## src/rtl/player_step_ctrl_if.sv

```systemverilog
// Wall-map query channel between the player step controller and the maze map.
// The controller drives request and cell; the map answers with a one-cycle ack.
interface player_step_ctrl_if #(
  parameter int CW = 4
);
  logic          wall_req;
  logic [CW-1:0] wall_x;
  logic [CW-1:0] wall_y;
  logic          wall_ack;
  logic          wall_hit;

  modport master (output wall_req, output wall_x, output wall_y,
                  input wall_ack, input wall_hit);
  modport slave  (input wall_req, input wall_x, input wall_y,
                  output wall_ack, output wall_hit);
endinterface

```

## src/rtl/player_step_ctrl.sv

```systemverilog
// Player step controller: each rising edge of the divider wave runs one step that
// either turns the player or moves one cell after a wall-map check.
module player_step_ctrl #(
  parameter int MAZE_W    = 16,
  parameter int MAZE_H    = 16,
  parameter int CW        = 4,
  parameter int START_X   = 1,
  parameter int START_Y   = 1,
  parameter int START_DIR = 0
) (
  input  logic                clkin,
  input  logic                resetn,
  input  logic                rate_clk,
  input  logic [3:0]          keys_n,
  player_step_ctrl_if.master  wall,
  output logic [CW-1:0]       pos_x,
  output logic [CW-1:0]       pos_y,
  output logic [1:0]          heading,
  output logic                redraw
);

  typedef enum logic [2:0] {
    IDLE     = 3'd0,
    DECODE   = 3'd1,
    QUERY    = 3'd2,
    WAIT_ACK = 3'd3,
    DONE     = 3'd4
  } state_t;

  // One extra bit lets underflow below 0 wrap to a value that fails the range test.
  localparam logic [CW:0] MAX_X = (CW+1)'(MAZE_W);
  localparam logic [CW:0] MAX_Y = (CW+1)'(MAZE_H);
  localparam logic [CW:0] ONE   = {{CW{1'b0}}, 1'b1};

  state_t        state_q;
  logic          rate_prev_q;
  logic          pending_q;
  logic [3:0]    keys_q;
  logic [CW-1:0] pos_x_q;
  logic [CW-1:0] pos_y_q;
  logic [1:0]    heading_q;
  logic          wall_req_q;
  logic [CW-1:0] wall_x_q;
  logic [CW-1:0] wall_y_q;
  logic          redraw_q;

  logic          tick_s;
  logic          move_s;
  logic          turn_l_s;
  logic          turn_r_s;
  logic          in_range_s;
  logic [1:0]    dir_s;
  logic [CW:0]   tgt_x_d;
  logic [CW:0]   tgt_y_d;

  assign tick_s = rate_clk & ~rate_prev_q;

  // Decode captured keys and compute the move target cell.
  always_comb begin
    move_s   = keys_q[3] ^ keys_q[2];
    turn_l_s = keys_q[1] & ~keys_q[0];
    turn_r_s = keys_q[0] & ~keys_q[1];
    if (keys_q[3]) begin
      dir_s = heading_q;
    end else begin
      dir_s = heading_q ^ 2'd2;
    end
    tgt_x_d = {1'b0, pos_x_q};
    tgt_y_d = {1'b0, pos_y_q};
    case (dir_s)
      2'd0:    tgt_y_d = {1'b0, pos_y_q} - ONE;
      2'd1:    tgt_x_d = {1'b0, pos_x_q} + ONE;
      2'd2:    tgt_y_d = {1'b0, pos_y_q} + ONE;
      2'd3:    tgt_x_d = {1'b0, pos_x_q} - ONE;
      default: tgt_x_d = {1'b0, pos_x_q};
    endcase
    in_range_s = (tgt_x_d < MAX_X) && (tgt_y_d < MAX_Y);
  end

  // Step sequencer with registered position, heading and query outputs.
  always_ff @(posedge clkin or negedge resetn) begin
    if (!resetn) begin
      state_q     <= IDLE;
      rate_prev_q <= 1'b0;
      pending_q   <= 1'b0;
      keys_q      <= 4'd0;
      pos_x_q     <= CW'(START_X);
      pos_y_q     <= CW'(START_Y);
      heading_q   <= 2'(START_DIR);
      wall_req_q  <= 1'b0;
      wall_x_q    <= {CW{1'b0}};
      wall_y_q    <= {CW{1'b0}};
      redraw_q    <= 1'b0;
    end else begin
      rate_prev_q <= rate_clk;
      redraw_q    <= 1'b0;
      if (tick_s && (state_q != IDLE)) begin
        pending_q <= 1'b1;
      end
      case (state_q)
        IDLE: begin
          if (tick_s || pending_q) begin
            keys_q    <= ~keys_n;
            pending_q <= 1'b0;
            state_q   <= DECODE;
          end
        end
        DECODE: begin
          if (move_s) begin
            if (in_range_s) begin
              wall_x_q   <= tgt_x_d[CW-1:0];
              wall_y_q   <= tgt_y_d[CW-1:0];
              wall_req_q <= 1'b1;
              state_q    <= QUERY;
            end else begin
              state_q <= IDLE;
            end
          end else if (turn_l_s) begin
            heading_q <= heading_q - 2'd1;
            redraw_q  <= 1'b1;
            state_q   <= DONE;
          end else if (turn_r_s) begin
            heading_q <= heading_q + 2'd1;
            redraw_q  <= 1'b1;
            state_q   <= DONE;
          end else begin
            state_q <= IDLE;
          end
        end
        QUERY: state_q <= WAIT_ACK;
        WAIT_ACK: begin
          if (wall.wall_ack) begin
            wall_req_q <= 1'b0;
            if (!wall.wall_hit) begin
              pos_x_q  <= wall_x_q;
              pos_y_q  <= wall_y_q;
              redraw_q <= 1'b1;
              state_q  <= DONE;
            end else begin
              state_q <= IDLE;
            end
          end
        end
        DONE: state_q <= IDLE;
        default: begin
          wall_req_q <= 1'b0;
          state_q    <= IDLE;
        end
      endcase
    end
  end

  assign wall.wall_req = wall_req_q;
  assign wall.wall_x   = wall_x_q;
  assign wall.wall_y   = wall_y_q;
  assign pos_x         = pos_x_q;
  assign pos_y         = pos_y_q;
  assign heading       = heading_q;
  assign redraw        = redraw_q;

endmodule

```

## src/flat_wrapper.sv

```systemverilog
// flat-port wrapper written by rule: the top's interface ports become plain ports
module player_step_ctrl_flat 
#(
  parameter int MAZE_W    = 16,
  parameter int MAZE_H    = 16,
  parameter int CW        = 4,
  parameter int START_X   = 1,
  parameter int START_Y   = 1,
  parameter int START_DIR = 0
)
  (clkin, resetn, rate_clk, keys_n, pos_x, pos_y, heading, redraw, wall_wall_req, wall_wall_x, wall_wall_y, wall_wall_ack, wall_wall_hit);
  player_step_ctrl_if #(.CW(CW)) wall_i ();
  input  logic clkin;
  input  logic resetn;
  input  logic rate_clk;
  input  logic [3:0] keys_n;
  output logic [CW-1:0] pos_x;
  output logic [CW-1:0] pos_y;
  output logic [1:0] heading;
  output logic redraw;
  output wire logic [$bits(wall_i.wall_req)-1:0] wall_wall_req;
  output wire logic [$bits(wall_i.wall_x)-1:0] wall_wall_x;
  output wire logic [$bits(wall_i.wall_y)-1:0] wall_wall_y;
  input wire logic [$bits(wall_i.wall_ack)-1:0] wall_wall_ack;
  input wire logic [$bits(wall_i.wall_hit)-1:0] wall_wall_hit;
  assign wall_wall_req = wall_i.wall_req;
  assign wall_wall_x = wall_i.wall_x;
  assign wall_wall_y = wall_i.wall_y;
  assign wall_i.wall_ack = wall_wall_ack;
  assign wall_i.wall_hit = wall_wall_hit;
  player_step_ctrl #(.MAZE_W(MAZE_W), .MAZE_H(MAZE_H), .CW(CW), .START_X(START_X), .START_Y(START_Y), .START_DIR(START_DIR)) u_core (.clkin(clkin), .resetn(resetn), .rate_clk(rate_clk), .keys_n(keys_n), .wall(wall_i), .pos_x(pos_x), .pos_y(pos_y), .heading(heading), .redraw(redraw));
endmodule
```

## config.mk

```make
export PLATFORM = asap7
export DESIGN_NAME = player_step_ctrl_flat
export DESIGN_NICKNAME = d
export VERILOG_FILES = /design/src/rtl/player_step_ctrl_if.sv /design/src/rtl/player_step_ctrl.sv /design/src/flat_wrapper.sv
export SDC_FILE = /design/constraint.sdc
export NUM_CORES = 1
export LEC_CHECK = 0
export BUFFER_PORTS_ARGS = -buffer_cell BUFx2_ASAP7_75t_R
export CAP_MARGIN = 10
export CELL_PAD_IN_SITES_DETAIL_PLACEMENT = 0
export CELL_PAD_IN_SITES_GLOBAL_PLACEMENT = 1
export CORE_UTILIZATION = 40
export CORNER = BC
export DETAILED_ROUTE_END_ITERATION = 10
export PLACE_DENSITY = 0.84
export SLEW_MARGIN = 40
export SYNTH_ARGS = -nofsm -noshare
export SYNTH_HDL_FRONTEND = slang
export SYNTH_SLANG_ARGS = --single-unit
```

## constraint.sdc

```tcl
# times in ps, capacitances in fF
create_clock -name clkin -period 600 [get_ports clkin]
set_input_delay 120 -clock clkin [delete_from_list [all_inputs] [get_ports clkin]]
set_output_delay 120 -clock clkin [all_outputs]
set_load 1 [all_outputs]
```

==> results.sh, run 1 <==
export IMPL_vias=1523
export IMPL_cts_resized=0
export IMPL_asyncSetResetFlopFracSynth_pct=100
export IMPL_clock_latency_ps=37
export IMPL_worstPathRequired_ps=624
export IMPL_leakage_nw=14.3
export IMPL_min_period_ps=300
export IMPL_final_util_pct=50.2
export IMPL_dpl_cell_area_um2=28.0
export IMPL_fp_dieH_um=9.67
export IMPL_netlist_cell_type_count=28
export IMPL_cts_buffer_depth=2
export IMPL_skew_ps=3.31
export IMPL_rsz0062_at_grt="false"
export IMPL_ys_seq_area_share_pct=46.7
export IMPL_min_from="u_core.wall.wall_x[2]$_DFFE_PN0P_"
export IMPL_holdPathEnd="u_core.wall.wall_x[2]$_DFFE_PN0P_"
export IMPL_ff2ff_path_depth=8
export IMPL_place_congestion=0.517
export IMPL_viasPerCell=5.48
export IMPL_wire_per_inst_um=1.48
export IMPL_drt_total_wl_um=411
export IMPL_grt_max_degree=30
export IMPL_grt_pass1_vias=1486
export IMPL_grt_usage_pct=5.98
export IMPL_synth_ff_type="DFFASRHQNx1"
export IMPL_synth_avg_cell_area_um2=0.144
export IMPL_cts_setup_buffers=0
export IMPL_gr_total_overflow=0
export IMPL_totalNegativeSetupSlack_ps=0
export IMPL_start_util_pct=40.9
export IMPL_antenna_cells=0
export IMPL_fp_dieW_um=9.67
export IMPL_cp_start_kind="flip-flop"
export IMPL_drt_pass1_iterations=3
export IMPL_max_cap_viol_count=0
export IMPL_cts_clk_slew_worst_paths_ps=21
export IMPL_synth_area_leaders="DFFASRHQNx1 (47%), OA21x2 (7.8%), XNOR2x2 (5.5%)"
export IMPL_reg2reg_from="u_core.heading[0]$_DFFE_PN0P_"
export IMPL_r2r_end="u_core.wall.wall_y[1]$_DFFE_PN0P_"
export IMPL_worstSetupPathType="flip-flop to flip-flop"
export IMPL_min_path_type="flip-flop to flip-flop"
export IMPL_dpl_hpwl_um=307
export IMPL_drc=0
export IMPL_period_share_pct=50.1
export IMPL_r2r_setup_slack_ps=300
export IMPL_wl_m4_um=43
export IMPL_htree_num_levels=2
export IMPL_synth_warning_count=1
export IMPL_num_rows=28
export IMPL_place_ws_ps=303
export IMPL_finalNetCount=234
export IMPL_drv_slew=0
export IMPL_drtIter0Drc=14
export IMPL_worstPathArrival_ps=324
export IMPL_portBuffers=28
export IMPL_grt_pass1_wl_um=686
export IMPL_p_per_area_mw_per_mm2=18500
export IMPL_synth_top_area_share_pct=46.7
export IMPL_synthTopCellsByCount="DFFASRHQNx1 (29), INVx1 (29), OA21x2 (18), NAND2x1 (13)"
export IMPL_end_kind="flip-flop"
export IMPL_synth_top_cell_by_area="DFFASRHQNx1"
export IMPL_vdd_drop_max_uv=3350
export IMPL_cts_root_buf="BUFx2"
export IMPL_ys_ff_latch=29
export IMPL_ioPinCount=29
export IMPL_synth_cells=163
export IMPL_critical_path_max_fanout=13
export IMPL_clock_sinks=29
export IMPL_ant_nets=0
export IMPL_final_area_um2=28.9
export IMPL_synth_area_um2=23.5
export IMPL_hold_viol=0
export IMPL_fillers=324
export IMPL_setup_violations=0
export IMPL_numCtsBuffers=5
export IMPL_cts_tree="done"
export IMPL_wirelength_m2_um=159
export IMPL_outcome="complete, no violations"
export IMPL_cts_hold_buf=0
export IMPL_drive_above_1_share_pct=36.5
export IMPL_max_freq_mhz=3330
export IMPL_tightestPinTransition_ps=125
export IMPL_dieArea_um2=93.5
export IMPL_slew_headroom_pct=61.0
export IMPL_fin_ws_ps=300
export IMPL_core_area_um2=57.6
export IMPL_synthToLayoutAreaGrowth_pct=22.9
export IMPL_holdPathStages=1
export IMPL_dr_wl_m3_um=188
[cell families (layout without fill, tap and decap cells)]
family	count (synthesis)	count (layout)	synth area share, %
flip-flops	29	29	46.7
XOR/XNOR	12	12	8.25
other	1	29	0.186
AND/OR/NAND/NOR	47	47	18.4
adder cells (fa/ha/maj)	4	4	3.47
buffers and inverters	35	66	7.56
AO/OA/AOI/OAI	35	35	15.4
[layer usage]
layer | share of wire (%) | GRT usage, % | vias up
M7 | 0 | 0 | -
M6 | 0 | 0 | 0
M5 | 4.6 | 2.60 | 0
M4 | 10 | 2.86 | 21
M3 | 46 | 10.7 | 76
M2 | 39 | 13.5 | 829
M1 | - | - | 597
[cell type report]
type | instances | area [µm²] | area share (%)
timing repair buffer | 28 | 2.04 | 7.06
multi-input combinational | 98 | 10.7 | 37.0
clock buffer | 8 | 0.948 | 3.28
sequential | 29 | 11.0 | 38.0
tap | 56 | 1.63 | 5.65
tie | 29 | 1.27 | 4.39
inverter | 30 | 1.33 | 4.59
[flip-flops by register name, summed over array words and instances, names as in the netlist, 2 cells and up]
name and flops:
u_core.wall.wall_x 4, u_core.keys_q 4, u_core.pos_x 4, u_core.pos_y 4, u_core.wall.wall_y 4, u_core.state_q 3, u_core.heading 2
[stage by stage]
| step | std cells | total power, mW | hold slack, ps |
|---|---|---|---|
| after floorplan | 191 | 0.431 | 40.5 |
| after global placement | 270 | 0.474 | 42.1 |
| after detailed placement | 270 | 0.476 | 42.5 |
| after CTS | 278 | 0.539 | 42.7 |
| after global routing | 278 | 0.556 | 44.3 |
| final | 278 | 0.535 | 42.2 |
[worst max-delay path by stage]
stage / start / endpoint / slack [ps] / cells past startpoint
4_1_cts: u_core.heading[0]$_DFFE_PN0P_ / u_core.wall.wall_y[2]$_DFFE_PN0P_ / 298 / 8
3_5_place_dp: u_core.heading[0]$_DFFE_PN0P_ / u_core.wall.wall_y[1]$_DFFE_PN0P_ / 303 / 8
5_1_grt: u_core.heading[0]$_DFFE_PN0P_ / u_core.wall.wall_y[1]$_DFFE_PN0P_ / 286 / 8
3_3_place_gp: u_core.heading[0]$_DFFE_PN0P_ / u_core.wall.wall_y[1]$_DFFE_PN0P_ / 309 / 8
2_1_floorplan: u_core.keys_q[3]$_DFFE_PN0P_ / u_core.wall.wall_x[0]$_DFFE_PN0P_ / 350 / 9
6_report: u_core.heading[0]$_DFFE_PN0P_ / u_core.wall.wall_y[1]$_DFFE_PN0P_ / 300 / 8
[worst max-delay path, stage by stage (launching register included)]
cell	delay (ps)
DFFASRHQNx1	75
INVx2	25
AND2x2	28
FAx1	21
INVx1	15
AND5x1	21
OR4x1	50
NOR2x2	28
OA21x2	22
[power breakdown]
part	switching, mW	internal (mW)
clock network	0.0257	0.0373
registers	0.0419	0.124
logic	0.132	0.174
total	0.200	0.335
[placed cells by master, fill, tap and decap left out]
cell type	Yosys	layout
XNOR2x2	8	8
OA21x2	18	18
AO21x1	8	8
NOR2x2	1	1
AND3x1	4	4
BUFx8	0	2
BUFx2	3	33
AO22x1	1	1
AOI211x1	1	1
INVx1	29	29
BUFx12	0	1
AND5x1	4	4
FAx1	4	4
DFFASRHQNx1	29	29
OR3x1	10	10
NOR2x1	1	1
OR4x1	1	1
XOR2x2	3	3
INVx2	1	1
OR2x2	2	2
AOI21x1	3	3
XNOR2x1	1	1
TIEHIx1	1	29
NAND2x1	13	13
OAI21x1	2	2
AND4x1	1	1
AO21x2	2	2
AND2x2	10	10
Note: power is estimated with default switching activity, not from simulation.
==> run 2, diff against run 1 <==
PLACE_DENSITY = 0.87   (was 0.84)
clock period = 260 ps   (was 600 ps; I/O delays follow)
==> run 2 against run 1 <==
Register-to-register slack worse by 290 ps. Utilization grew 0.89 points. Power is 130% higher. Via count up 5.8%. Critical endpoint is now u_core.wall.wall_x[1]$_DFFE_PN0P_.
==> results.sh, run 2 (synthesis gave the netlist of run 1 again) <==
export IMPL_numCtsBuffers=5
export IMPL_grt_max_degree=30
export IMPL_vias=1612
export IMPL_drt_total_wl_um=428
export IMPL_max_cap_viol_count=0
export IMPL_leakage_nw=14.6
export IMPL_r2r_setup_slack_ps=6
export IMPL_synthToLayoutAreaGrowth_pct=25.1
export IMPL_num_rows=28
export IMPL_vdd_drop_max_uv=7260
export IMPL_ff2ff_path_depth=9
export IMPL_finalHoldWorstSlack_ps=13.6
export IMPL_dp_cells=277
export IMPL_hold_viol=0
export IMPL_dieArea_um2=93.5
export IMPL_drtIter0Drc=7
export IMPL_fillers=336
export IMPL_gr_total_overflow=0
export IMPL_setup_violations=0
export IMPL_fin_ws_ps=6.45
export IMPL_core_area_um2=57.6
export IMPL_cts_resized=0
export IMPL_reg2reg_from="u_core.keys_q[3]$_DFFE_PN0P_"
export IMPL_min_path_type="input port to flip-flop"
export IMPL_fp_dieH_um=9.67
export IMPL_min_period_ps=254
export IMPL_htree_num_levels=2
export IMPL_ant_nets=0
export IMPL_period_share_pct=97.5
export IMPL_final_common_cell="BUFx2"
export IMPL_final_util_pct=51.1
export IMPL_outcome="complete, no violations"
export IMPL_skew_ps=3.14
export IMPL_dpl_hpwl_um=314
export IMPL_portBuffers=28
export IMPL_r2r_end="u_core.wall.wall_x[1]$_DFFE_PN0P_"
export IMPL_grt_pass1_vias=1543
export IMPL_worstPathRequired_ps=283
export IMPL_cts_tree="done"
export IMPL_cts_clk_slew_worst_paths_ps=19
export IMPL_clock_sinks=29
export IMPL_clock_latency_ps=37
export IMPL_antenna_cells=0
export IMPL_end_kind="flip-flop"
export IMPL_start_util_pct=40.9
export IMPL_place_ws_ps=4.41
export IMPL_holdPathStages=1
export IMPL_multi_input_area_um2=10.7
export IMPL_worstSetupPathType="flip-flop to flip-flop"
export IMPL_power_total_mw=1.25
export IMPL_p_per_area_mw_per_mm2=42500
export IMPL_final_cells=288
export IMPL_max_freq_mhz=3940
export IMPL_seqCellArea_um2=11.0
export IMPL_place_congestion=0.508
export IMPL_grt_pass1_wl_um=701
export IMPL_ioPinCount=29
export IMPL_mostFrequentLayoutCells="BUFx2 (36), INVx1 (29), DFFASRHQNx1 (29), TIEHIx1 (29), OA21x2 (18)"
export IMPL_drive_above_1_share_pct=39.2
export IMPL_cts_setup_buffers=0
export IMPL_viasPerCell=5.60
export IMPL_wire_per_inst_um=1.49
export IMPL_finalNetCount=244
export IMPL_cp_start_kind="flip-flop"
export IMPL_fp_dieW_um=9.67
export IMPL_grt_usage_pct=6.15
export IMPL_cts_buffer_depth=2
export IMPL_drt_pass1_iterations=2
export IMPL_drv_slew=0
export IMPL_cts_root_buf="BUFx2"
export IMPL_critical_path_max_fanout=5
export IMPL_tightestPinTransition_ps=119
export IMPL_cts_hold_buf=0
export IMPL_holdPathEnd="u_core.rate_prev_q$_DFF_PN0_"
export IMPL_min_from="rate_clk"
export IMPL_drc=0
export IMPL_slew_headroom_pct=62.7
export IMPL_worstPathArrival_ps=276
## run 2: stage by stage
step	setup TNS, ps	instance area, µm²
5_1_grt	-0.277	29.4
6_report	0	29.4
4_1_cts	0	29.2
3_3_place_gp	0	28.6
3_5_place_dp	0	28.6
2_1_floorplan	0	24.7
## run 2: critical path: stages, from the launching register on
cell and delay (ps):
DFFASRHQNx1 49, XNOR2x1 24, AND2x2 23, FAx1 20
INVx1 15, AND5x1 21, OR4x1 36, BUFx3 21
OR3x1 23, OAI21x1 7
## run 2: worst max path at each step
stage / startpoint / to / cells past startpoint
2_1_floorplan: u_core.keys_q[3]$_DFFE_PN0P_ / u_core.wall.wall_x[0]$_DFFE_PN0P_ / 9
3_3_place_gp: u_core.heading[1]$_DFFE_PN0P_ / u_core.wall.wall_x[2]$_DFFE_PN0P_ / 9
3_5_place_dp: u_core.heading[1]$_DFFE_PN0P_ / u_core.wall.wall_x[2]$_DFFE_PN0P_ / 9
4_1_cts: u_core.heading[1]$_DFFE_PN0P_ / u_core.wall.wall_x[2]$_DFFE_PN0P_ / 9
5_1_grt: u_core.keys_q[3]$_DFFE_PN0P_ / u_core.wall.wall_x[1]$_DFFE_PN0P_ / 9
6_report: u_core.keys_q[3]$_DFFE_PN0P_ / u_core.wall.wall_x[1]$_DFFE_PN0P_ / 9
## run 2: layout make-up
class / instances / share of cell area [%]
inverter: 30 / 4.51
tie: 29 / 4.31
tap: 56 / 5.55
clock buffer: 8 / 1.98
multi-input combinational: 98 / 36.4
sequential: 29 / 37.4
timing repair buffer: 38 / 9.91
## run 2: layer usage
layer  track usage [%]  vias up  wire length [µm]
M6                   0        0                 0
M1                   -      618                 -
M4                2.81       19                40
M2                13.4      893               166
M7                   0        -                 0
M3                11.8       82               205
M5                2.22        0                15
## run 2: power by group
part / internal, mW / switching [mW]
Combinational: 0.448 / 0.333
Sequential: 0.287 / 0.0827
Clock: 0.0404 / 0.0572
==> run 3, diff against run 2 <==
CORE_UTILIZATION = 41   (was 40)
PLACE_DENSITY = 0.88   (was 0.87)
==> run 3 against run 2 <==
First-iteration DRC count is 110% higher. Clock power rose by 44%. Sequential power increased by 1%. Via count fell by 0.31%. Fmax is 0.30% higher. Critical path depth stayed put. Critical path type unchanged. Critical endpoint is now u_core.wall.wall_x[2]$_DFFE_PN0P_.
==> results.sh, run 3 (synthesis gave the netlist of run 1 again) <==
export IMPL_ant_nets=0
export IMPL_dpl_hpwl_um=328
export IMPL_startpoint="u_core.keys_q[3]$_DFFE_PN0P_"
export IMPL_cts_clk_slew_worst_paths_ps=22
export IMPL_fin_ws_ps=7.19
export IMPL_drt_pass1_iterations=2
export IMPL_min_period_ps=253
export IMPL_cp_start_kind="flip-flop"
export IMPL_grt_pass1_wl_um=711
export IMPL_clock_latency_ps=37
export IMPL_min_path_type="input port to flip-flop"
export IMPL_num_rows=27
export IMPL_fp_dieW_um=9.57
export IMPL_numCtsBuffers=5
export IMPL_totalNegativeSetupSlack_ps=0
export IMPL_worstPathRequired_ps=282
export IMPL_holdPathStages=1
export IMPL_htree_num_levels=2
export IMPL_finalNetCount=244
export IMPL_drtIter0Drc=15
export IMPL_reg2reg_from="u_core.keys_q[3]$_DFFE_PN0P_"
export IMPL_ff2ff_path_depth=9
export IMPL_cpLargestDelayFamily="simple AND/OR/NAND/NOR gates"
export IMPL_cts_tree="done"
export IMPL_wire_per_inst_um=1.49
export IMPL_min_from="rate_clk"
export IMPL_cts_hold_buf=0
export IMPL_max_cap_viol_count=0
export IMPL_period_share_pct=97.2
export IMPL_end_kind="flip-flop"
export IMPL_cts_root_buf="BUFx2"
export IMPL_cts_buffer_depth=2
export IMPL_critical_path_max_fanout=6
export IMPL_synthToLayoutAreaGrowth_pct=26.5
export IMPL_outcome="complete, no violations"
export IMPL_start_util_pct=43.0
export IMPL_p_per_area_mw_per_mm2=43700
export IMPL_tightestPinTransition_ps=121
export IMPL_slowest_stage="DFFASRHQNx1"
export IMPL_vdd_drop_max_uv=8430
export IMPL_grt_max_degree=30
export IMPL_grt_pass1_vias=1550
export IMPL_portBuffers=28
export IMPL_gr_total_overflow=0
export IMPL_place_ws_ps=6.05
export IMPL_skew_ps=3.59
export IMPL_setup_violations=0
export IMPL_drc=0
export IMPL_viasPerCell=5.62
export IMPL_drive_above_1_share_pct=39.7
export IMPL_drv_slew=0
export IMPL_drt_total_wl_um=425
export IMPL_timing_critical_path_depth=9
export IMPL_mostFrequentLayoutCells="BUFx2 (34), INVx1 (29), DFFASRHQNx1 (29), TIEHIx1 (29), OA21x2 (18)"
export IMPL_worstPathArrival_ps=274
export IMPL_slowest_delay_ps=50
export IMPL_max_freq_mhz=3960
export IMPL_worst_path_buf_inv=2
export IMPL_worstSetupPathType="flip-flop to flip-flop"
export IMPL_vias=1607
export IMPL_final_common_cell="BUFx2"
export IMPL_hold_viol=0
export IMPL_core_area_um2=54.7
export IMPL_antenna_cells=0
export IMPL_rsz0062_at_grt="false"
export IMPL_leakage_nw=15.0
export IMPL_clock_sinks=29
export IMPL_place_congestion=0.500
export IMPL_finalHoldWorstSlack_ps=12.6
export IMPL_ioPinCount=29
export IMPL_fp_dieH_um=9.57
export IMPL_grt_usage_pct=6.17
export IMPL_dieArea_um2=91.6
export IMPL_crit_chain="XNOR2x1, AND2x2, FAx1, INVx1, AND5x1, OR4x2, BUFx6f, OR3x1, OAI21x1"
export IMPL_slew_headroom_pct=62.1
==> run 3: final cells by class <==
class                           instances  area [µm²]
Clock buffer                            8       0.904
Tie cell                               29        1.27
Sequential cell                        29        11.0
Tap cell                               54        1.57
Multi-Input combinational cell         98        10.7
Fill cell                             301        25.0
Timing Repair Buffer                   38        2.97
Inverter                               30        1.33
==> run 3: routing by layer <==
metal	routed length, µm	up-vias	track usage (%)
M1	-	617	-
M2	149	886	13.1
M3	217	87	12.4
M4	46	17	2.80
M5	13	0	1.92
M6	0	0	0
M7	0	-	0
==> run 3: repair_timing <==
item	CTS	global route
gates resized for setup	0	1
setup buffers	0	2
setup endpoints to repair	0	6
==> run 3: final timing paths <==
kind	end	slack, ps
max in group asynchronous	u_core.pos_x[0]$_DFFE_PN1P_	189
min in group asynchronous	u_core.pos_x[3]$_DFFE_PN0P_	27
worst max-delay path	u_core.wall.wall_x[2]$_DFFE_PN0P_	7
worst min-delay path	u_core.rate_prev_q$_DFF_PN0_	13
worst min register to register	u_core.wall.wall_x[2]$_DFFE_PN0P_	43
worst max register to register	u_core.wall.wall_x[2]$_DFFE_PN0P_	7
==> run 3: per-stage QoR <==
step                utilization [%]  power, mW  std cells  instance area, µm²
global route                   54.4       1.35        286                29.8
global placement               52.4       1.15        276                28.7
CTS                            54.0       1.29        284                29.6
finish                         54.4       1.30        286                29.8
floorplan                         -      0.994        191                24.7
detailed placement             52.4       1.15        276                28.7
==> run 3: power breakdown <==
part | leakage, nW | total [mW] | internal [mW] | switching [mW]
registers | 3.39 | 0.374 | 0.287 | 0.0863
clock network | 0.718 | 0.141 | 0.0822 | 0.0583
logic | 10.9 | 0.787 | 0.457 | 0.329
